--- src/rtl/run_controller.sv ---
// Run sequencer for a scored test: clears the scoreboard, fills the DUT pipeline, runs N samples,
// then captures the scoreboard counters. Define RUN_CONTROLLER_COUNT_CHECK_EN to add o_count_err.
module run_controller #(
  parameter int unsigned CTR_WIDTH = 32,
  parameter int unsigned LAT_WIDTH = 8
) (
  input  logic                 clk,
  input  logic                 reset,
  input  logic                 i_start,
  input  logic                 i_abort,
  input  logic [CTR_WIDTH-1:0] i_num_samples,
  input  logic [LAT_WIDTH-1:0] i_latency,
  input  logic [31:0]          i_event_ctr,
  input  logic [31:0]          i_data_ctr,
  output logic                 o_stim_en,
  output logic                 o_sb_reset,
  output logic                 o_sb_freeze,
  output logic                 o_busy,
  output logic                 o_done,
  output logic [31:0]          o_event_result,
  output logic [31:0]          o_data_result
`ifdef RUN_CONTROLLER_COUNT_CHECK_EN
  ,
  output logic                 o_count_err
`endif
);

  // One counter serves both FILL and RUN, so it must hold the wider of the two settings.
  localparam int unsigned CntW = (CTR_WIDTH > LAT_WIDTH) ? CTR_WIDTH : LAT_WIDTH;

  typedef enum logic [2:0] {
    StIdle,
    StClear,
    StFill,
    StRun,
    StCapture,
    StDone
  } state_t;

  state_t               r_state, w_state_next;
  logic [CntW-1:0]      r_cnt, w_cnt_next;
  logic [CTR_WIDTH-1:0] r_samples;
  logic [LAT_WIDTH-1:0] r_latency;
  logic                 w_accept;
  logic                 w_capture;
  logic [CntW-1:0]      w_samples_ext;
  logic [CntW-1:0]      w_latency_ext;

  logic                 r_stim_en, r_sb_reset, r_sb_freeze, r_busy, r_done;
  logic                 w_stim_en_next, w_sb_reset_next, w_sb_freeze_next, w_busy_next;
  logic                 w_done_next;
  logic [31:0]          r_event_result, r_data_result;

  assign w_samples_ext = CntW'(r_samples);
  assign w_latency_ext = CntW'(r_latency);
  assign w_capture     = (r_state == StCapture) && !i_abort;

  always_comb begin
    w_state_next = r_state;
    w_cnt_next   = r_cnt;
    w_accept     = 1'b0;
    if (i_abort) begin
      w_state_next = StIdle;
      w_cnt_next   = '0;
    end else begin
      unique case (r_state)
        StIdle, StDone: begin
          if (i_start) begin
            w_state_next = StClear;
            w_accept     = 1'b1;
          end
        end
        StClear: begin
          if (r_latency != '0) begin
            w_state_next = StFill;
            w_cnt_next   = w_latency_ext;
          end else if (r_samples != '0) begin
            w_state_next = StRun;
            w_cnt_next   = w_samples_ext;
          end else begin
            w_state_next = StCapture;
          end
        end
        StFill: begin
          if (r_cnt > CntW'(1)) begin
            w_cnt_next = r_cnt - CntW'(1);
          end else if (r_samples != '0) begin
            w_state_next = StRun;
            w_cnt_next   = w_samples_ext;
          end else begin
            w_state_next = StCapture;
            w_cnt_next   = '0;
          end
        end
        StRun: begin
          if (r_cnt > CntW'(1)) begin
            w_cnt_next = r_cnt - CntW'(1);
          end else begin
            w_state_next = StCapture;
            w_cnt_next   = '0;
          end
        end
        StCapture: w_state_next = StDone;
        default:   w_state_next = StIdle;
      endcase
    end
  end

  // Outputs are decoded from the next state so they register alongside it.
  always_comb begin
    w_stim_en_next   = (w_state_next == StFill) || (w_state_next == StRun);
    w_sb_reset_next  = (w_state_next == StClear);
    w_sb_freeze_next = (w_state_next != StRun);
    w_busy_next      = (w_state_next == StClear) || (w_state_next == StFill) ||
                       (w_state_next == StRun) || (w_state_next == StCapture);
    w_done_next      = (w_state_next == StDone);
  end

  always_ff @(posedge clk or posedge reset) begin
    if (reset) begin
      r_state        <= StIdle;
      r_cnt          <= '0;
      r_samples      <= '0;
      r_latency      <= '0;
      r_stim_en      <= 1'b0;
      r_sb_reset     <= 1'b0;
      r_sb_freeze    <= 1'b1;
      r_busy         <= 1'b0;
      r_done         <= 1'b0;
      r_event_result <= '0;
      r_data_result  <= '0;
    end else begin
      r_state     <= w_state_next;
      r_cnt       <= w_cnt_next;
      r_stim_en   <= w_stim_en_next;
      r_sb_reset  <= w_sb_reset_next;
      r_sb_freeze <= w_sb_freeze_next;
      r_busy      <= w_busy_next;
      r_done      <= w_done_next;
      if (w_accept) begin
        r_samples <= i_num_samples;
        r_latency <= i_latency;
      end
      if (w_capture) begin
        r_event_result <= i_event_ctr;
        r_data_result  <= i_data_ctr;
      end
    end
  end

  assign o_stim_en      = r_stim_en;
  assign o_sb_reset     = r_sb_reset;
  assign o_sb_freeze    = r_sb_freeze;
  assign o_busy         = r_busy;
  assign o_done         = r_done;
  assign o_event_result = r_event_result;
  assign o_data_result  = r_data_result;

`ifdef RUN_CONTROLLER_COUNT_CHECK_EN
  localparam int unsigned CmpW = (CTR_WIDTH > 32) ? CTR_WIDTH : 32;

  logic r_count_err;
  logic w_count_mismatch;

  assign w_count_mismatch = CmpW'(i_data_ctr) != CmpW'(r_samples);

  always_ff @(posedge clk or posedge reset) begin
    if (reset) begin
      r_count_err <= 1'b0;
    end else if (w_accept || i_abort) begin
      r_count_err <= 1'b0;
    end else if (w_capture) begin
      r_count_err <= w_count_mismatch;
    end
  end

  assign o_count_err = r_count_err;
`endif

endmodule

--- config.mk ---
export PLATFORM = asap7
export DESIGN_NAME = run_controller
export DESIGN_NICKNAME = d
export VERILOG_FILES = /design/src/rtl/run_controller.sv
export SDC_FILE = /design/constraint.sdc
export NUM_CORES = 1
export LEC_CHECK = 0
export ABC_AREA = 1
export BUFFER_PORTS_ARGS = -buffer_cell BUFx4_ASAP7_75t_R
export CELL_PAD_IN_SITES_DETAIL_PLACEMENT = 0
export CELL_PAD_IN_SITES_GLOBAL_PLACEMENT = 1
export CORE_UTILIZATION = 41
export CORNER = TC
export DETAILED_ROUTE_END_ITERATION = 6
export HOLD_SLACK_MARGIN = 6.0
export PLACE_DENSITY = 0.74
export SETUP_SLACK_MARGIN = 10.0
export SLEW_MARGIN = 20
export SYNTH_ARGS = -nofsm -noshare
export SYNTH_HDL_FRONTEND = slang
export SYNTH_SLANG_ARGS = --single-unit
export TNS_END_PERCENT = 1
--- constraint.sdc ---
# times in ps, capacitances in fF
create_clock -name clk -period 1740 [get_ports clk]
set_clock_uncertainty 10 [all_clocks]
set_input_delay 261 -clock clk [delete_from_list [all_inputs] [get_ports clk]]
set_output_delay 261 -clock clk [all_outputs]
set_load 10 [all_outputs]
==> flow_results.org, run 1 <==
** Outcome
- Result of the run :: complete, no violations

** Routing
- Number of nets with antenna violations after routing :: 0
- Initial detailed-routing violation count :: 85
- Detailed-route wire length per cell :: 1.96 µm
- After detailed routing, the M4 layer carries 233 µm of wire.
- First-pass iteration count of the detailed router :: 3
- M3 wire length :: about 1200 µm
- DRT Wirelength :: 2710 µm
- Wl on M2 :: ~1100 µm
- Via count of the routed design :: just under 9000
- The highest layer touched by signal routing is M5.
- For this run, design rule violations remaining after detail routing come to 0.
- After detailed routing, the number of vias per cell comes to 6.29.

** Die
- Starting utilization of the core area :: 42.0%
- Die outline area :: slightly above 400 µm²
- I/O Pins :: ~180
- The floorplan has 66 rows.
- Measured along the y axis, the die boundary spans 20.2 µm.
- Chip Width :: about 20 µm
- The floorplan step defined a core boundary enclosing 322 µm².

** Logic synthesis
- Proportion of synthesized chip area in sequential cells :: 40.1%
- Fraction of post-synthesis cell area in the top cell type by area :: 40.1%
- For this run, the number of Yosys warnings is 1.
- Averaged over all synthesized cells, the footprint is ~0.15 µm².
- The cell count after synthesis came out at 932.
- The mapped netlist covers 135 µm².
- After synthesis the netlist holds a flip-flop and latch count of 143.
- Summed over all instances, the cell type with the most area after synthesis is DFFASRHQNx1.
- Number of library cell types mapped by synthesis :: 36
- Ranking of synthesized cells by area :: DFFASRHQNx1 40%, NAND3x2 8.6%, NOR2x1 7.8%

** Worst setup path
- WP data arrival :: 761 ps
- Maximum net fanout on the critical path :: 22
- STA classifies the critical path startpoint as a flop.
- CP Data Required Time :: 1794 ps
- The worst setup path is captured at a flop.
- The critical path is of the flop to flop type.
- The worst register-to-register path has a depth of 13.

** CTS
- At the later pin of the worst-skew pair, clock insertion delay measures between 80 and 90 ps.
- CTS Hold Bufs :: 0
- CTS sink count :: 143
- Largest buffer count on any clock path :: 2
- After clock tree synthesis, the clock-pin slew on the worst setup and hold paths is 16 ps.
- The H-tree was split into 4 levels.
- Gates resized, CTS repair :: 0
- Count of buffers added by post-CTS timing repair for setup :: 0
- Clk Tree Root Cell :: BUFx4
- TritonCTS built the clock tree.
- The number of clock buffers added by TritonCTS is 17.

** Global routing
- Entering global routing, the biggest net connects approximately 130 pins.
- Vias in the first global route :: 8200
- For this run the aggregate overflow at the end of global routing stands at 0.
- The first global-routing pass estimated roughly 4300 µm of wire.
- Global routing used 8.33% of the available tracks.

** Timing
- Setup violations remaining at the end of the flow were counted as 0.
- The worst path needs approximately 710 ps of the cycle, external delays included.
- Setup repair after global routing left no endpoint under its margin.
- Static timing analysis puts the maximum clock frequency at between 1000 and 1500 MHz.
- Worst hold slack across all endpoints :: slightly above 50 ps
- At the pin with the least slew margin, the transition time is 259 ps.
- The final number of max-transition violations is 0.
- The number of hold violations in the final report was 0.
- Period utilisation layout :: roughly two fifths
- Headroom to the max-slew limit :: between 10% and 20%
- In the final timing run, aggregate negative setup slack is 0 ps.

** Cells and area
- Across the whole layout, storage elements account for 54.2 µm².
- Filler Cell Count :: 1718
- In the final layout, the share of cells above drive strength 1 is just under 30%.
- Multi-input logic area :: 68.8 µm²
- For this run, the post-layout net count is 1343.
- The repair_antennas step left the layout with diodes totalling 0.
- Compared with the post-synthesis result, the final layout area differs by 21.9%.

** Flow run
- Number of maximum-capacitance constraint violations :: 0

** Hold path
- In this run the worst hold path is classified as flop to flop.
- Counting instances, the worst hold path has a depth of 1.

** Power and ir drop
- The analysis attributes to cell leakage a power of roughly 120 nW.
- Cell area power density :: 5130 nW/µm²
- IR drop worst, VDD :: 0.00131 V

** Placement
- The count of buffers added on input and output ports is 176.
- Routability Congestion :: 0.552
- Total half-perimeter wirelength after legalization and detailed placement :: just over 2000 µm
path summary, 6_finish.rpt:
kind,start,end,slack (ps)
setup / recovery,r_cnt[13],r_samples[23],1032
hold / removal,r_cnt[12],r_cnt[12],50
setup reg to reg,r_cnt[13],r_samples[23],1032
hold reg to reg,r_cnt[12],r_cnt[12],50
max in group asynchronous,reset,o_sb_freeze,1287
min in group asynchronous,reset,o_event_result[26],200
registers in the layout (all words and copies together), names as in the netlist:
register        flops
o_data_result      32
r_samples          32
r_latency           8
r_state             3
o_busy              1
o_done              1
o_sb_reset          1
o_sb_freeze         1
o_event_result     32
r_cnt              32
cells in the mapped netlist:
cell           n
INVx1        151
DFFASRHQNx1  143
NOR2x1       121
NAND2x1       85
AO21x1        81
OAI21x1       74
NAND2x2       56
NAND3x2       40
BUFx2         32
AOI21x1       31
AND2x2        18
AND3x1        14
OA21x2        13
OAI22x1        8
NOR2x2         7
OR2x2          7
NAND3x1        6
AND4x1         5
AO22x1         5
BUFx12f        5
AOI22x1        4
BUFx16f        4
AOI221x1       3
OR3x1          3
BUFx6f         2
INVx2          2
NOR3x1         2
XOR2x2         2
AO21x2         1
AO32x1         1
BUFx3          1
INVx3          1
INVx6          1
OR4x1          1
TIEHIx1        1
XNOR2x2        1
per-layer routing:
layer  vias up  GRT usage, %
M7           -             0
M6           0             0
M5           0          2.02
M4          75          2.30
M3         431          16.0
M2        4819          20.6
M1        3360             -
critical path, stage by stage (launching register included):
cell and delay, ps:
DFFASRHQNx1 94, NAND2x2 27, NOR2x1 22, NAND2x2 18
NOR2x2 17, AOI21x1 92, NAND2x1 35, NAND2x1 27
OAI21x1 19, NOR2x2 61, BUFx3 92, BUFx3 85
NAND3x2 22, NAND2x2 14
layout make-up:
type / count / share of cell area (%)
tie: 143 / 3.79
multi-input combinational: 589 / 41.7
clock inverter: 10 / 0.566
clock buffer: 22 / 2.55
tap: 132 / 2.33
inverter: 155 / 4.22
sequential: 143 / 32.9
timing repair buffer: 186 / 11.9
cell families (layout without fill, tap and decap cells):
family,after synthesis,count (layout),synth area share [%]
other,1,143,0.0323
AO/OA/AOI/OAI,221,221,17.7
flip-flops,143,143,40.1
XOR/XNOR,3,3,0.356
AND/OR/NAND/NOR,365,365,32.8
buffers and inverters,199,373,9.03
power breakdown:
group          internal [W]  switching, W   total, W
registers          0.000157     0.0000365   0.000194
logic              0.000196      0.000362   0.000558
clock network     0.0000523     0.0000419  0.0000942
total              0.000405      0.000440   0.000846
per-stage QoR:
step / total power [W] / utilization [%] / setup slack (ps) / cells / area (µm²)
final: 0.000846 / 51.1 / 1032 / 1380 / 165
after global routing: 0.000880 / 51.1 / 1007 / 1380 / 165
after CTS: 0.000852 / 50.9 / 1039 / 1378 / 164
after detailed placement: 0.000757 / 49.3 / 1037 / 1346 / 159
after global placement: 0.000756 / 49.3 / 1039 / 1346 / 159
after floorplan: 0.000673 / - / 925 / 1074 / 141
cells in the final DEF (no fill, tap or decap), drive strengths merged:
| cell | count |
|---|---|
| BUF | 208 |
| INV | 165 |
| DFFASRHQN | 143 |
| TIEHI | 143 |
| NAND2 | 141 |
| NOR2 | 128 |
| AO21 | 82 |
| OAI21 | 74 |
| NAND3 | 46 |
| AOI21 | 31 |
| AND2 | 18 |
| AND3 | 14 |
| OA21 | 13 |
| OAI22 | 8 |
| OR2 | 7 |
| AND4 | 5 |
| AO22 | 5 |
| AOI22 | 4 |
| AOI221 | 3 |
| OR3 | 3 |
| NOR3 | 2 |
| XOR2 | 2 |
| OR4 | 1 |
| XNOR2 | 1 |
| AO32 | 1 |
Note: power is estimated with default switching activity, not from simulation.
==> run 2, diff against run 1 <==
PLACE_DENSITY = 0.77   (was 0.74)
clock period = 571 ps   (was 1740 ps; I/O delays follow)
==> run 2 against run 1 <==
Core utilization up 0.33 points. Non-clock buffer count is 12 higher. Register-to-register slack lost 920 ps. Setup slack lost 920 ps. Sequential share of layout area is 0.21 points lower. Clock-buffer cell count did not move. Critical path depth is 1 lower. Cell area increased by 0.64%. Total power rose to 3.1 times the previous value.
==> flow_results.org, run 2 (same netlist as run 1, synthesis figures left out) <==
** Outcome
- The flow ran to the end, and the final reports show no timing, DRC or antenna violations.

** Cells and area
- Area grow syn2layout :: 22.6%
- Highest-count cells in the layout ignoring fill and taps :: 177 x BUFx4, 150 x INVx1, 143 x DFFASRHQNx1, 143 x TIEHIx1, 121 x NOR2x1
- The library cell used most frequently in the layout, excluding fill and tap cells, is BUFx4.
- Fill cells in the final layout number 1667.
- Measured on the finished design, the core utilization comes to 51.5%.
- Registers take roughly 54 µm².
- Diodes inserted :: 0
- Multi-input logic area :: 68.8 µm²
- Final nets :: 1355
- Ratio of cells with drive above 1 in the final layout :: 30.1%

** Timing
- At the pin with the least slew margin, the transition time is about 240 ps.
- Setup violations remaining at the end of the flow were counted as 0.
- The worst path uses 81.0% of the clock period.
- Post-layout minimum cycle time :: 462 ps
- Derived from the worst setup path, the maximum achievable clock frequency is between 2000 and 2500 MHz.
- For the final routed database, the setup TNS stands at 0 ps.
- Final Hold Viols :: 0
- Setup repair after global routing left no endpoint under its margin.
- Max Transition Viols Final :: 0
- The worst pin sits at a relative slew slack of 26.0%.

** Routing
- Dividing the detail-routed via count by the number of cells gives ~6.3.
- In this run, the number of DRC markers left after iteration 0 of detailed routing was 196.
- Once detail routing completed, the nets flagged for antenna violations numbered 0.
- First-pass iteration count of the detailed router :: 3
- WL M4 :: 238 µm
- After detailed routing, the average wire length per cell comes to 1.99 µm.
- Via count of the routed design :: 8810
- DRT Wirelength :: 2770 µm
- Wl on M2 :: 1200 µm
- After detailed routing, the number of remaining DRC violations is 0.
- In the detailed route, the total length drawn on M3 is 1250 µm.

** CTS
- The clock drives around 140 sinks.
- The number of setup buffers added after CTS is 0.
- TritonCTS built the clock tree.
- The H-tree generated during clock tree synthesis spans 4 levels.
- Counting along the longest clock path gives a buffer depth of 2.
- Clock-pin slew was measured on the worst setup and hold paths at 18 ps.
- Total CTS buffers :: 17
- Clock latency on the worst-skew pair, taken at its later pin, is 85 ps.
- The tree is rooted in a BUFx4.
- Hold repair after CTS inserted 0 buffers.
- The number of gates resized after CTS was 0.

** Die
- In this run the count of I/O pins placed on the die edge is ~180.
- The floorplan has 66 rows.
- The core region is 322 µm².
- In this run the vertical extent of the chip is 20.2 µm.
- In this run the horizontal extent of the chip is roughly 20 µm.
- Starting utilization of the core area :: 42.0%
- Die outline area :: 407 µm²

** Worst setup path
- WP data arrival :: 516 ps
- In this run the worst path has a maximum fanout of 21.
- CP endpoint kind :: flop
- STA puts the critical path data required time at about 620 ps.
- The worst setup path is of the flop to flop kind.
- STA classifies the critical path startpoint as a flop.

** Global routing
- Largest net degree at the start of global routing :: 80
- The via count of the first global-routing pass is about 8200.
- The first global-routing pass estimated 4400 µm of wire.
- Aggregate global routing overflow :: 0
- All-layer global routing usage :: 8.47%

** Placement
- Total half-perimeter wirelength after legalization and detailed placement :: 2110 µm
- Input and output buffers added on the ports amount to ~180.
- Routability Congestion :: 0.559

** Power and ir drop
- Dividing total power by cell area gives a power density of 15600 nW/µm².
- Static leakage :: 126 nW
- VDD sags by at most 0.00446 V.

** Hold path
- The worst hold path belongs to the class input pin to flop.

** Flow run
- Number of maximum-capacitance constraint violations :: 0
## run 2: changes by cell type in the layout (fill, tap and decap cells not counted), sizes merged
cell,delta
BUF,+12
INV,-1
## run 2: area by class of cell
cell class | count | area share (%)
flip-flops and latches | 143 | 32.7
well taps | 132 | 2.32
inverters | 155 | 4.19
clock inverters | 9 | 0.518
tie cells | 143 | 3.77
repair buffers | 198 | 12.4
multi-input cells | 589 | 41.5
clock buffers | 22 | 2.64
## run 2: final timing paths
| kind | startpoint | to | slack (ps) | cells past startpoint |
|---|---|---|---|---|
| setup / recovery | r_cnt[13] | r_samples[24] | 109 | 12 |
| hold / removal | i_data_ctr[9] | o_data_result[9] | 18 | 2 |
| setup reg to reg | r_cnt[13] | r_samples[24] | 109 | 12 |
| hold reg to reg | r_cnt[12] | r_cnt[12] | 52 | 1 |
| max in group asynchronous | reset | r_cnt[20] | 359 | 3 |
| min in group asynchronous | reset | o_event_result[28] | 31 | 2 |
## run 2: stage by stage
step / cells / hold WS [ps] / cell area (µm²) / setup WS, ps / power [W]
global placement: 1359 / 50.9 / 160 / 139 / 0.00230
detailed placement: 1359 / 52.5 / 160 / 131 / 0.00231
floorplan: 1074 / 48.7 / 142 / 202 / 0.00205
global route: 1391 / 11.5 / 166 / 94.2 / 0.00270
CTS: 1390 / 14.3 / 165 / 131 / 0.00261
finish: 1391 / 17.6 / 166 / 109 / 0.00259
## run 2: worst max-delay path, cell delays in order, from the launching register on
cell and delay, ps:
DFFASRHQNx1 94, NAND2x2 27, NOR2x1 21, NAND2x2 19, NOR2x2 17, NAND2x2 18, NOR2x1 17, NAND2x1 15
AO21x2 35, BUFx6f 30, BUFx24 46, NAND3x2 20, NAND2x2 15
## run 2: power by group
| part | switching [W] | internal (W) |
|---|---|---|
| clock | 0.000127 | 0.000167 |
| combinational | 0.00110 | 0.000605 |
| sequential | 0.000113 | 0.000479 |
## run 2: per-layer routing
layer / share of wire, % / up-vias / global-route usage [%]
M1: - / 3380 / -
M2: 43 / 4934 / 21.8
M3: 45 / 420 / 15.6
M4: 8.6 / 76 / 2.41
M5: 3.0 / 0 / 2.05
M6: 0 / 0 / 0
M7: 0 / - / 0
==> run 3, diff against run 2 <==
ABC_AREA = 0   (was 1)
PLACE_DENSITY = 0.75   (was 0.77)
clock period = 455 ps   (was 571 ps; I/O delays follow)
==> run 3 against run 2 <==
Core utilization grew 4.5 points. Non-clock buffer count increased by 64. Clock-buffer cell count shrank 5. Critical path type unchanged. Highest routed layer unchanged.
==> flow_results.org, run 3 <==
** CTS
- Largest buffer count on any clock path :: 2
- Clock-pin slew was measured on the worst setup and hold paths at 18 ps.
- The H-tree was split into 4 levels.
- Total CTS buffers :: 17
- Gates resized, CTS repair :: 0
- Clock tree synthesis found a total of between 100 and 150 sinks.
- CTS tree :: built
- For the worst-skew pair, the clock arrives at the later sink with an insertion delay of about 85 ps.
- Clk Tree Root Cell :: BUFx4

** Timing
- Headroom to the max-slew limit :: 28.7%
- Period utilisation layout :: 94.8%
- Worst hold slack across all endpoints :: 11.1 ps
- The number of hold violations in the final report was 0.
- Least-Margin Pin Slew :: approximately 230 ps
- Max Transition Viols Final :: 0
- Setup violations remaining at the end of the flow were counted as 0.
- Setup repair after global routing missed its margin :: no
- Adding up every negative setup slack in the final design gives 0 ps.
- After layout, the minimum clock period comes to around 430 ps.
- Maximum frequency from static timing analysis :: 2320 MHz

** Logic synthesis
- For this run, asynchronously set or reset flops after synthesis account for 100%.
- After Yosys synthesis, and, or, nand and nor cells account for 16.5% of the synthesized area.
- A synthesized cell averages 0.152 µm².
- Top flip-flop cell by instance count after synthesis :: DFFASRHQNx1
- For this run, the number of Yosys warnings is 1.
- Largest family of logic cells by synthesized area :: compound AO/OA/AOI/OAI gates
- Most frequent cells after synthesis :: 143 x DFFASRHQNx1, 120 x INVx1, 108 x OA21x2, 75 x NAND2x1, 42 x OR4x1
- The cell count after synthesis came out at between 700 and 800.
- Yosys attributes the largest share of cell area to DFFASRHQNx1 50%, OA21x2 10%, NAND2x1 6.1%.
- Summed over all instances, the cell type with the most area after synthesis is DFFASRHQNx1.
- Most common cell in the netlist :: DFFASRHQNx1
- #FFs+latches synth :: 143
- Fraction of post-synthesis cell area in the top cell type by area :: 50.2%
- Number of library cell types mapped by synthesis :: 35
- Fraction of the mapped netlist area in compound gates :: 20.9%
- Of the total synthesized cell area, the portion taken by full adders, half adders and majority gates is 0%.
- Cell Area, Synth :: 108 µm²
- Of the total synthesized cell area, the portion taken by XOR and XNOR cells is 3.71%.
- Proportion of synthesized chip area in sequential cells :: ~50%

** Cells and area
- Of the cells placed in the final design, the portion with a size suffix greater than 1 is 43.8%.
- Most common library cell in the layout ignoring fill and taps :: BUFx4
- Diodes inserted :: 0
- Final core area utilization :: 56.0%
- Highest-count cells in the layout ignoring fill and taps :: 177 x BUFx4, 143 x DFFASRHQNx1, 143 x TIEHIx1
- Final nets :: roughly 1200
- From synthesis to final layout, the design area changed by 33.7%.

** Power and ir drop
- Power Total :: 0.00204 W
- Static leakage :: 110 nW
- IR drop worst, VDD :: 0.00562 V
- For this design the ratio of total power to cell area is 14100 nW/µm².

** Worst setup path
- The worst setup path is captured at a flop.
- For the worst setup path, the data arrival time is 498 ps.
- Nature of the critical path startpoint :: flop
- CP Data Required Time :: 522 ps
- Maximum net fanout on the critical path :: 41
- The worst setup path is of the flop to flop kind.

** Die
- The initial utilization of the core area, before any placement, comes to 41.8%.
- Total number of placement rows :: 59
- Die outline area :: 332 µm²
- Overall die height :: 18.2 µm
- From left edge to right edge, the die measures 18.2 µm.
- For this design the top-level I/O count stands at approximately 180.
- After floorplanning, the core was sized to cover 258 µm².

** Routing
- Post-route DRC :: 0
- In the final routing, the length of wire on M2 measures ~920 µm.
- The routed design uses 198 µm of M4 wire.
- After detailed routing, the average wire length per cell comes to 2.01 µm.
- Vias per inst :: ~6.5
- The pre-antenna-repair detailed-routing pass consisted of 4 iterations.
- M3 wire length :: 1200 µm
- Number of nets with antenna violations after routing :: 0
- After detailed routing, the total wire length is 2440 µm.
- The final route contains 7937 vias.
- In this run, the number of DRC markers left after iteration 0 of detailed routing was 196.

** Placement
- Routability-driven placement finished with a final weighted congestion of between 0.5 and 0.6.
- Port buffering added 176 buffers.
- Total half-perimeter wirelength after legalization and detailed placement :: 1740 µm

** Flow run
- Number of maximum-capacitance constraint violations :: 0

** Hold path
- Path category of the worst min-delay check :: input pin to async pin

** Global routing
- The first global-routing pass estimated between 3000 and 4000 µm of wire.
- The via count of the first global-routing pass was 7504.
- All-layer global routing usage :: 9.05%
- Largest net degree at the start of global routing :: 70
- Summed over all layers, the global routing overflow is 0.

** Outcome
- The flow ran to the end, and the final reports show no timing, DRC or antenna violations.
run 3: power breakdown:
| group | switching, W | total, W | leakage (nW) | internal (W) |
|---|---|---|---|---|
| Sequential | 0.000119 | 0.000655 | 25.8 | 0.000536 |
| Combinational | 0.000563 | 0.00103 | 77.1 | 0.000462 |
| Clock | 0.000183 | 0.000361 | 7.33 | 0.000178 |
run 3: final cells by class:
class,count,area (µm²)
clock buffers,17,3.37
clock inverters,15,2.61
fillers,1412,114
inverters,120,5.29
multi-input cells,397,44.4
flip-flops and latches,143,54.2
well taps,118,3.44
tie cells,143,6.25
repair buffers,262,24.9
run 3: per-layer routing:
layer | global-route usage, % | vias to the layer above | share of wire (%)
M1 | - | 3024 | -
M2 | 20.6 | 4376 | 38
M3 | 17.7 | 409 | 49
M4 | 2.99 | 128 | 8.1
M5 | 3.31 | 0 | 5.1
M6 | 0 | 0 | 0
M7 | 0 | - | 0
run 3: final timing paths:
kind                                  from            endpoint  slack, ps  cells after the start
max                           r_samples[1]       r_samples[15]         24                      7
min                                  reset       r_samples[17]         11                      3
max reg2reg                   r_samples[1]       r_samples[15]         24                      7
min reg2reg                      r_cnt[28]           r_cnt[28]         53                      1
max in group asynchronous            reset           r_cnt[24]        264                      4
min in group clk           i_event_ctr[23]  o_event_result[23]         17                      3
run 3: through the flow:
step | setup WS (ps) | cell area, µm² | cells
floorplan | 83.7 | 114 | 851
detailed placement | 31.5 | 134 | 1117
global route | 13.0 | 144 | 1215
finish | 23.8 | 144 | 1215
CTS | 28.2 | 144 | 1215
global placement | 33.7 | 134 | 1117
run 3: cells by family (layout without fill, tap and decap cells):
logic type / count (synthesis) / after routing
simple gates: 184 / 184
other cells: 1 / 143
buf+inv: 168 / 414
compound gates: 188 / 188
flops: 143 / 143
xor+xnor: 25 / 25
run 3: worst max-delay path, stage by stage, from the launching register on:
cell and delay [ps]:
DFFASRHQNx1 70, AND4x1 36, AND5x1 44, AND4x2 49, OA31x2 35, OR2x2 41, NOR3x2 73, OA21x2 50
run 3: what timing repair did:
| action | in CTS | in global routing |
|---|---|---|
| setup buffers | 0 | 0 |
| hold buffers | 66 | 0 |
| hold endpoints to repair | 70 | 0 |
| setup endpoints to repair | 0 | 1 |
